`src/rtl/apb_cmd_sequencer.sv`:
```
// Command FIFO and one-at-a-time issue FSM feeding the APB master bridge request port.
// Optional BUSY watchdog is enabled by defining APB_SEQ_TIMEOUT_EN.
module apb_cmd_sequencer #(
  parameter int unsigned AW      = 9,
  parameter int unsigned DW      = 8,
  parameter int unsigned DEPTH   = 4,
  parameter int unsigned TIMEOUT = 16
) (
  input  logic                   pclk,
  input  logic                   preset,
  input  logic                   cmd_valid,
  output logic                   cmd_ready,
  input  logic                   cmd_write,
  input  logic [AW-1:0]          cmd_addr,
  input  logic [DW-1:0]          cmd_wdata,
  output logic                   transfer,
  output logic                   read_write,
  output logic [AW-1:0]          apb_write_paddr,
  output logic [DW-1:0]          apb_write_data,
  output logic [AW-1:0]          apb_read_paddr,
  input  logic [DW-1:0]          apb_read_data_out,
  input  logic                   xfer_done,
  output logic                   rsp_valid,
  output logic                   rsp_write,
  output logic [DW-1:0]          rsp_rdata,
  output logic                   rsp_timeout,
  output logic [$clog2(DEPTH):0] fifo_count
);

  localparam int unsigned PW = $clog2(DEPTH);
  localparam int unsigned CW = PW + 1;

  typedef enum logic [1:0] {IDLE, BUSY, GAP} state_t;

  state_t state, state_nxt;

  logic          mem_write [DEPTH];
  logic [AW-1:0] mem_addr  [DEPTH];
  logic [DW-1:0] mem_wdata [DEPTH];
  logic [PW-1:0] wr_ptr, rd_ptr;
  logic [CW-1:0] count;
  logic          push, pop, abort;

  logic          transfer_nxt, read_write_nxt;
  logic [AW-1:0] wpaddr_nxt, rpaddr_nxt;
  logic [DW-1:0] wdata_nxt, rsp_rdata_nxt;
  logic          rsp_valid_nxt, rsp_write_nxt;

  // Readiness looks at the stored count only, so a same-cycle pop never frees a full FIFO.
  assign cmd_ready  = (count != CW'(DEPTH));
  assign push       = cmd_valid & cmd_ready;
  assign pop        = (state == IDLE) && (count != '0);
  assign fifo_count = count;

  always_ff @(posedge pclk) begin
    if (push) begin
      mem_write[wr_ptr] <= cmd_write;
      mem_addr[wr_ptr]  <= cmd_addr;
      mem_wdata[wr_ptr] <= cmd_wdata;
    end
  end

  always_ff @(posedge pclk or posedge preset) begin
    if (preset) begin
      wr_ptr <= '0;
      rd_ptr <= '0;
      count  <= '0;
    end else begin
      if (push) wr_ptr <= wr_ptr + PW'(1);
      if (pop)  rd_ptr <= rd_ptr + PW'(1);
      case ({push, pop})
        2'b10:   count <= count + CW'(1);
        2'b01:   count <= count - CW'(1);
        default: count <= count;
      endcase
    end
  end

`ifdef APB_SEQ_TIMEOUT_EN
  localparam int unsigned TW = (TIMEOUT > 2) ? $clog2(TIMEOUT) : 1;

  logic [TW-1:0] busy_cnt;

  // A completion arriving in the final watchdog cycle takes priority over the abort.
  assign abort = (state == BUSY) && !xfer_done && (busy_cnt == TW'(TIMEOUT - 1));

  always_ff @(posedge pclk or posedge preset) begin
    if (preset) begin
      busy_cnt    <= '0;
      rsp_timeout <= 1'b0;
    end else begin
      if (pop)
        busy_cnt <= '0;
      else if (state == BUSY)
        busy_cnt <= busy_cnt + TW'(1);
      if (state == BUSY) begin
        if (xfer_done)
          rsp_timeout <= 1'b0;
        else if (abort)
          rsp_timeout <= 1'b1;
      end
    end
  end
`else
  localparam int unsigned timeout_unused = TIMEOUT;

  assign abort       = 1'b0;
  assign rsp_timeout = 1'b0;
`endif

  always_ff @(posedge pclk or posedge preset) begin
    if (preset) state <= IDLE;
    else        state <= state_nxt;
  end

  always_comb begin
    state_nxt      = state;
    transfer_nxt   = transfer;
    read_write_nxt = read_write;
    wpaddr_nxt     = apb_write_paddr;
    wdata_nxt      = apb_write_data;
    rpaddr_nxt     = apb_read_paddr;
    rsp_valid_nxt  = 1'b0;
    rsp_write_nxt  = rsp_write;
    rsp_rdata_nxt  = rsp_rdata;
    case (state)
      IDLE: begin
        if (pop) begin
          state_nxt      = BUSY;
          transfer_nxt   = 1'b1;
          read_write_nxt = mem_write[rd_ptr];
          if (mem_write[rd_ptr]) begin
            wpaddr_nxt = mem_addr[rd_ptr];
            wdata_nxt  = mem_wdata[rd_ptr];
          end else begin
            rpaddr_nxt = mem_addr[rd_ptr];
          end
        end
      end
      BUSY: begin
        if (xfer_done) begin
          state_nxt     = GAP;
          transfer_nxt  = 1'b0;
          rsp_valid_nxt = 1'b1;
          rsp_write_nxt = read_write;
          rsp_rdata_nxt = read_write ? '0 : apb_read_data_out;
        end else if (abort) begin
          state_nxt     = GAP;
          transfer_nxt  = 1'b0;
          rsp_valid_nxt = 1'b1;
          rsp_write_nxt = read_write;
          rsp_rdata_nxt = '0;
        end
      end
      GAP:     state_nxt = IDLE;
      default: state_nxt = IDLE;
    endcase
  end

  always_ff @(posedge pclk or posedge preset) begin
    if (preset) begin
      transfer        <= 1'b0;
      read_write      <= 1'b0;
      apb_write_paddr <= '0;
      apb_write_data  <= '0;
      apb_read_paddr  <= '0;
      rsp_valid       <= 1'b0;
      rsp_write       <= 1'b0;
      rsp_rdata       <= '0;
    end else begin
      transfer        <= transfer_nxt;
      read_write      <= read_write_nxt;
      apb_write_paddr <= wpaddr_nxt;
      apb_write_data  <= wdata_nxt;
      apb_read_paddr  <= rpaddr_nxt;
      rsp_valid       <= rsp_valid_nxt;
      rsp_write       <= rsp_write_nxt;
      rsp_rdata       <= rsp_rdata_nxt;
    end
  end

endmodule

```
`config.mk`:
```
export PLATFORM = ihp-sg13g2
export DESIGN_NAME = apb_cmd_sequencer
export DESIGN_NICKNAME = d
export VERILOG_FILES = /design/src/rtl/apb_cmd_sequencer.sv
export SDC_FILE = /design/constraint.sdc
export NUM_CORES = 1
export LEC_CHECK = 0
export BUFFER_PORTS_ARGS = -buffer_cell sg13g2_buf_1
export CAP_MARGIN = 20
export CORE_MARGIN = 18
export CORE_UTILIZATION = 57
export DETAILED_ROUTE_END_ITERATION = 7
export PLACE_DENSITY = 0.84
export SLEW_MARGIN = 20
export SYNTH_ARGS = -nofsm -noshare
export SYNTH_HDL_FRONTEND = slang
export SYNTH_SLANG_ARGS = --single-unit
```
`constraint.sdc`:
```
create_clock -name pclk -period 1.7 [get_ports pclk]
set_input_delay 0.17 -clock pclk [delete_from_list [all_inputs] [get_ports pclk]]
set_output_delay 0.17 -clock pclk [all_outputs]
set_load 0.03 [all_outputs]
```
==> results.toml <==
[outcome]
status = "finished, violations left"
violations = "fanout limit"

[worst_setup_path]
worst_ep_required_time_ns = 2.00
slowest_delay_ns = 0.33
rr_worst_depth = 5
worst_setup_path_end_kind = "register"
critPathLaunchType = "register"
arrival_ns = 1.78
timing.critical_path.max_delay_family = "simple AND/OR/NAND/NOR gates"
crit_path_top_delay_cell = "sg13g2_nand3b_1"
crit_cells = 5
timing.critical_path.fanout_max = 8
worst-path-buf-inv = 1
cell_by_cell_listing_of_the_critical_path = "nor2_1 -> a21oi_1 -> nand3b_1 -> buf_1 -> mux2_1"
worstSetupPathType = "reg2reg"

[routing]
avgViaCountPerCell = 5.73
drt-pass1-iter-count = 4
detailroute.via_count = 3230
drc_viols = 0
routedWlPerCell_um = 27.5
first_iter_violations = 126
wirelength_um = 15500
antenna_violating_nets_post_route = 0

[clock_tree]
cts_repair_resize_count = 0
ctsRootBufferMaster = "sg13g2_buf_4"
cts.repair_timing.setup_buffer_count = 0
htree_num_levels = 5
tritoncts = "done"
clock_latency_ns = 0.43
clock_path_buffers = 3
cts_buffers = 49
path_clk_slew_ns = 0.03
numClockSinks = 119
holdBufCountCts = 27

[global_routing]
total_routing_resource_utilization_after_global_routing = 0.0821
grt_most_used_layer = "Metal2"
grt_max_degree = 17
grt.overflow.total = 0
grt_antenna_before_repair = 0
via_count_of_the_first_global_routing_pass = 3648
first_pass_grt_wire_length_um = 24700
globalRoutemetal3Util = 0.122
grtUsagemetal4 = 0
global_route.usage.metal2 = 0.218

[timing]
worst-slew-pin-transition_ns = 0.426
fin_crit_sh = 0.869
grt_setup_unrepaired = "no"
final_max_tran_viols = 0
fin_setup_tns_ns = 0
timing.clock.skew_ns = 0.00850
finalSetupViolCount = 0
period_needed_ns = 1.48
fmax_mhz = 677
report.final.hold_viol_count = 0
drv_fanout = 1
fin_worst_hold_slack_ns = 0.0579
max_slew_margin = 0.830

[place]
place.gp.congestion = 0.469
hpwl_um = 11200
portBuffers = 71

[yosys]
netlist.area_leader.share = 0.630
mappedNetlistArea_mm2 = 0.00925
yosys_register_bits = 119
seq_area_frac_synth = 0.630
ys_types = 27
postSynthCellCount = 328
synth_largest_area_cell = "sg13g2_dfrbpq_1"
synth.yosys.warnings = 1
post_synth_main_area_contributors = "sg13g2_dfrbpq_1, sg13g2_mux2_1, sg13g2_mux4_1"
synth_area_per_cell_um2 = 28.2

[final_layout]
n_fill_cell = 593
layout-drive-gt1-share = 0.0993
synthToLayoutAreaGrowth_pct = 24.9
insertedDiodeCount = 0
multi_input_comb_area_mm2 = 0.00307
num-nets-final = 587
seq_cell_area_mm2 = 0.00583
finish.utilization = 0.731

[floorplanning]
number_of_top_level_design_ports = 73
row_count = 33
die_area_mm2 = 0.0267
floorplan.initialDensity = 0.585
die_height_um = 163
floorplan.tapcells = 0
fp.coreArea_mm2 = 0.0158
die_w_um = 163

[worst_hold_path]
hp-class = "in2async"

[pwr]
cellLeakagePower_uw = 0.365
power.density_cell_area_mw_per_mm2 = 1030
power_uw = 11900
vdd_ir_drop_max_mv = 13.3

[job]
max-cap-violations = 0
==> path summary, 6_finish.rpt <==
check                                    end           from  slack (ns)
min in group pclk                  wr_ptr[0]      cmd_valid        0.06
hold reg to reg                 rsp_rdata[5]   rsp_rdata[5]        0.28
hold / removal             apb_read_paddr[0]         preset        0.06
setup / recovery                mem_write[1]  fifo_count[0]        0.22
max in group asynchronous  apb_write_data[5]         preset        1.15
setup reg to reg                mem_write[1]  fifo_count[0]        0.22
==> cell usage in the layout, fill, tap and decap left out, drive strengths merged <==
cell | synthesis | routed
nand3 | 2 | 2
and4 | 1 | 1
or2 | 2 | 2
nand3b | 2 | 2
a21o | 1 | 1
xor2 | 1 | 1
nor2 | 3 | 3
nand2b | 10 | 10
xnor2 | 4 | 4
tiehi | 1 | 72
inv | 8 | 17
and2 | 1 | 1
buf | 20 | 149
tielo | 1 | 1
nor4 | 1 | 1
nand2 | 13 | 13
dlygate4sd3 | 0 | 27
a21oi | 5 | 5
nor3 | 3 | 3
o21ai | 13 | 13
mux4 | 18 | 18
mux2 | 99 | 99
dfrbpq | 119 | 119
==> worst register-to-register path, stage delays in order (launching register included) <==
cell and delay, ns:
sg13g2_dfrbpq_1 0.25, sg13g2_nor2_1 0.09, sg13g2_a21oi_1 0.21, sg13g2_nand3b_1 0.33, sg13g2_buf_1 0.29, sg13g2_mux2_1 0.19
==> synth_stat cells <==
| cell type | count |
|---|---|
| sg13g2_a21o_1 | 1 |
| sg13g2_a21oi_1 | 5 |
| sg13g2_and2_1 | 1 |
| sg13g2_and4_1 | 1 |
| sg13g2_buf_1 | 4 |
| sg13g2_buf_16 | 1 |
| sg13g2_buf_2 | 3 |
| sg13g2_buf_4 | 10 |
| sg13g2_buf_8 | 2 |
| sg13g2_dfrbpq_1 | 119 |
| sg13g2_inv_1 | 8 |
| sg13g2_mux2_1 | 99 |
| sg13g2_mux4_1 | 18 |
| sg13g2_nand2_1 | 13 |
| sg13g2_nand2b_1 | 9 |
| sg13g2_nand2b_2 | 1 |
| sg13g2_nand3_1 | 2 |
| sg13g2_nand3b_1 | 2 |
| sg13g2_nor2_1 | 3 |
| sg13g2_nor3_1 | 3 |
| sg13g2_nor4_1 | 1 |
| sg13g2_o21ai_1 | 13 |
| sg13g2_or2_1 | 2 |
| sg13g2_tiehi | 1 |
| sg13g2_tielo | 1 |
| sg13g2_xnor2_1 | 4 |
| sg13g2_xor2_1 | 1 |
==> area by class of cell <==
cell class | instances | area share
sequential | 119 | 0.505
inverter | 8 | 0.00377
clock inverter | 9 | 0.00424
clock buffer | 49 | 0.0741
timing repair buffer | 127 | 0.102
multi-input combinational | 179 | 0.265
tie | 73 | 0.0459
==> registers in the layout (all words and copies together), names as in the netlist <==
| name | flops |
|---|---|
| apb_write_paddr | 9 |
| rsp_valid | 1 |
| rd_ptr | 2 |
| fifo_count | 3 |
| rsp_rdata | 8 |
| mem_addr | 36 |
| mem_write | 4 |
| read_write | 1 |
| wr_ptr | 2 |
| mem_wdata | 32 |
| apb_write_data | 8 |
| transfer | 1 |
| rsp_write | 1 |
| apb_read_paddr | 9 |
| state | 2 |
==> layer usage <==
layer / wire, um / vias to the layer above
Metal5: 0 / -
Metal4: 231 / 0
Metal3: 6490 / 32
Metal2: 8810 / 1512
Metal1: - / 1686
==> power breakdown <==
group	internal (uW)	switching (uW)
logic	1830	1540
clock network	1410	828
registers	5740	540
==> per-stage QoR <==
stage	instances	setup WS, ns	area, um^2
after CTS	564	0.207	11600
after global routing	564	0.0514	11600
after detailed placement	479	0.220	10200
after global placement	479	0.324	10200
final	564	0.223	11600
after floorplan	399	0.501	9760
==> cells by family (layout without fill, tap and decap cells) <==
family,count (synthesis),count (layout),synth area share
buffers and inverters,28,193,0.0365
multiplexers,117,117,0.268
flip-flops,119,119,0.630
XOR/XNOR,5,5,0.00785
other,2,73,0.00157
AO/OA/AOI/OAI,19,19,0.0190
AND/OR/NAND/NOR,38,38,0.0363
Note: power is estimated with default switching activity, not from simulation.
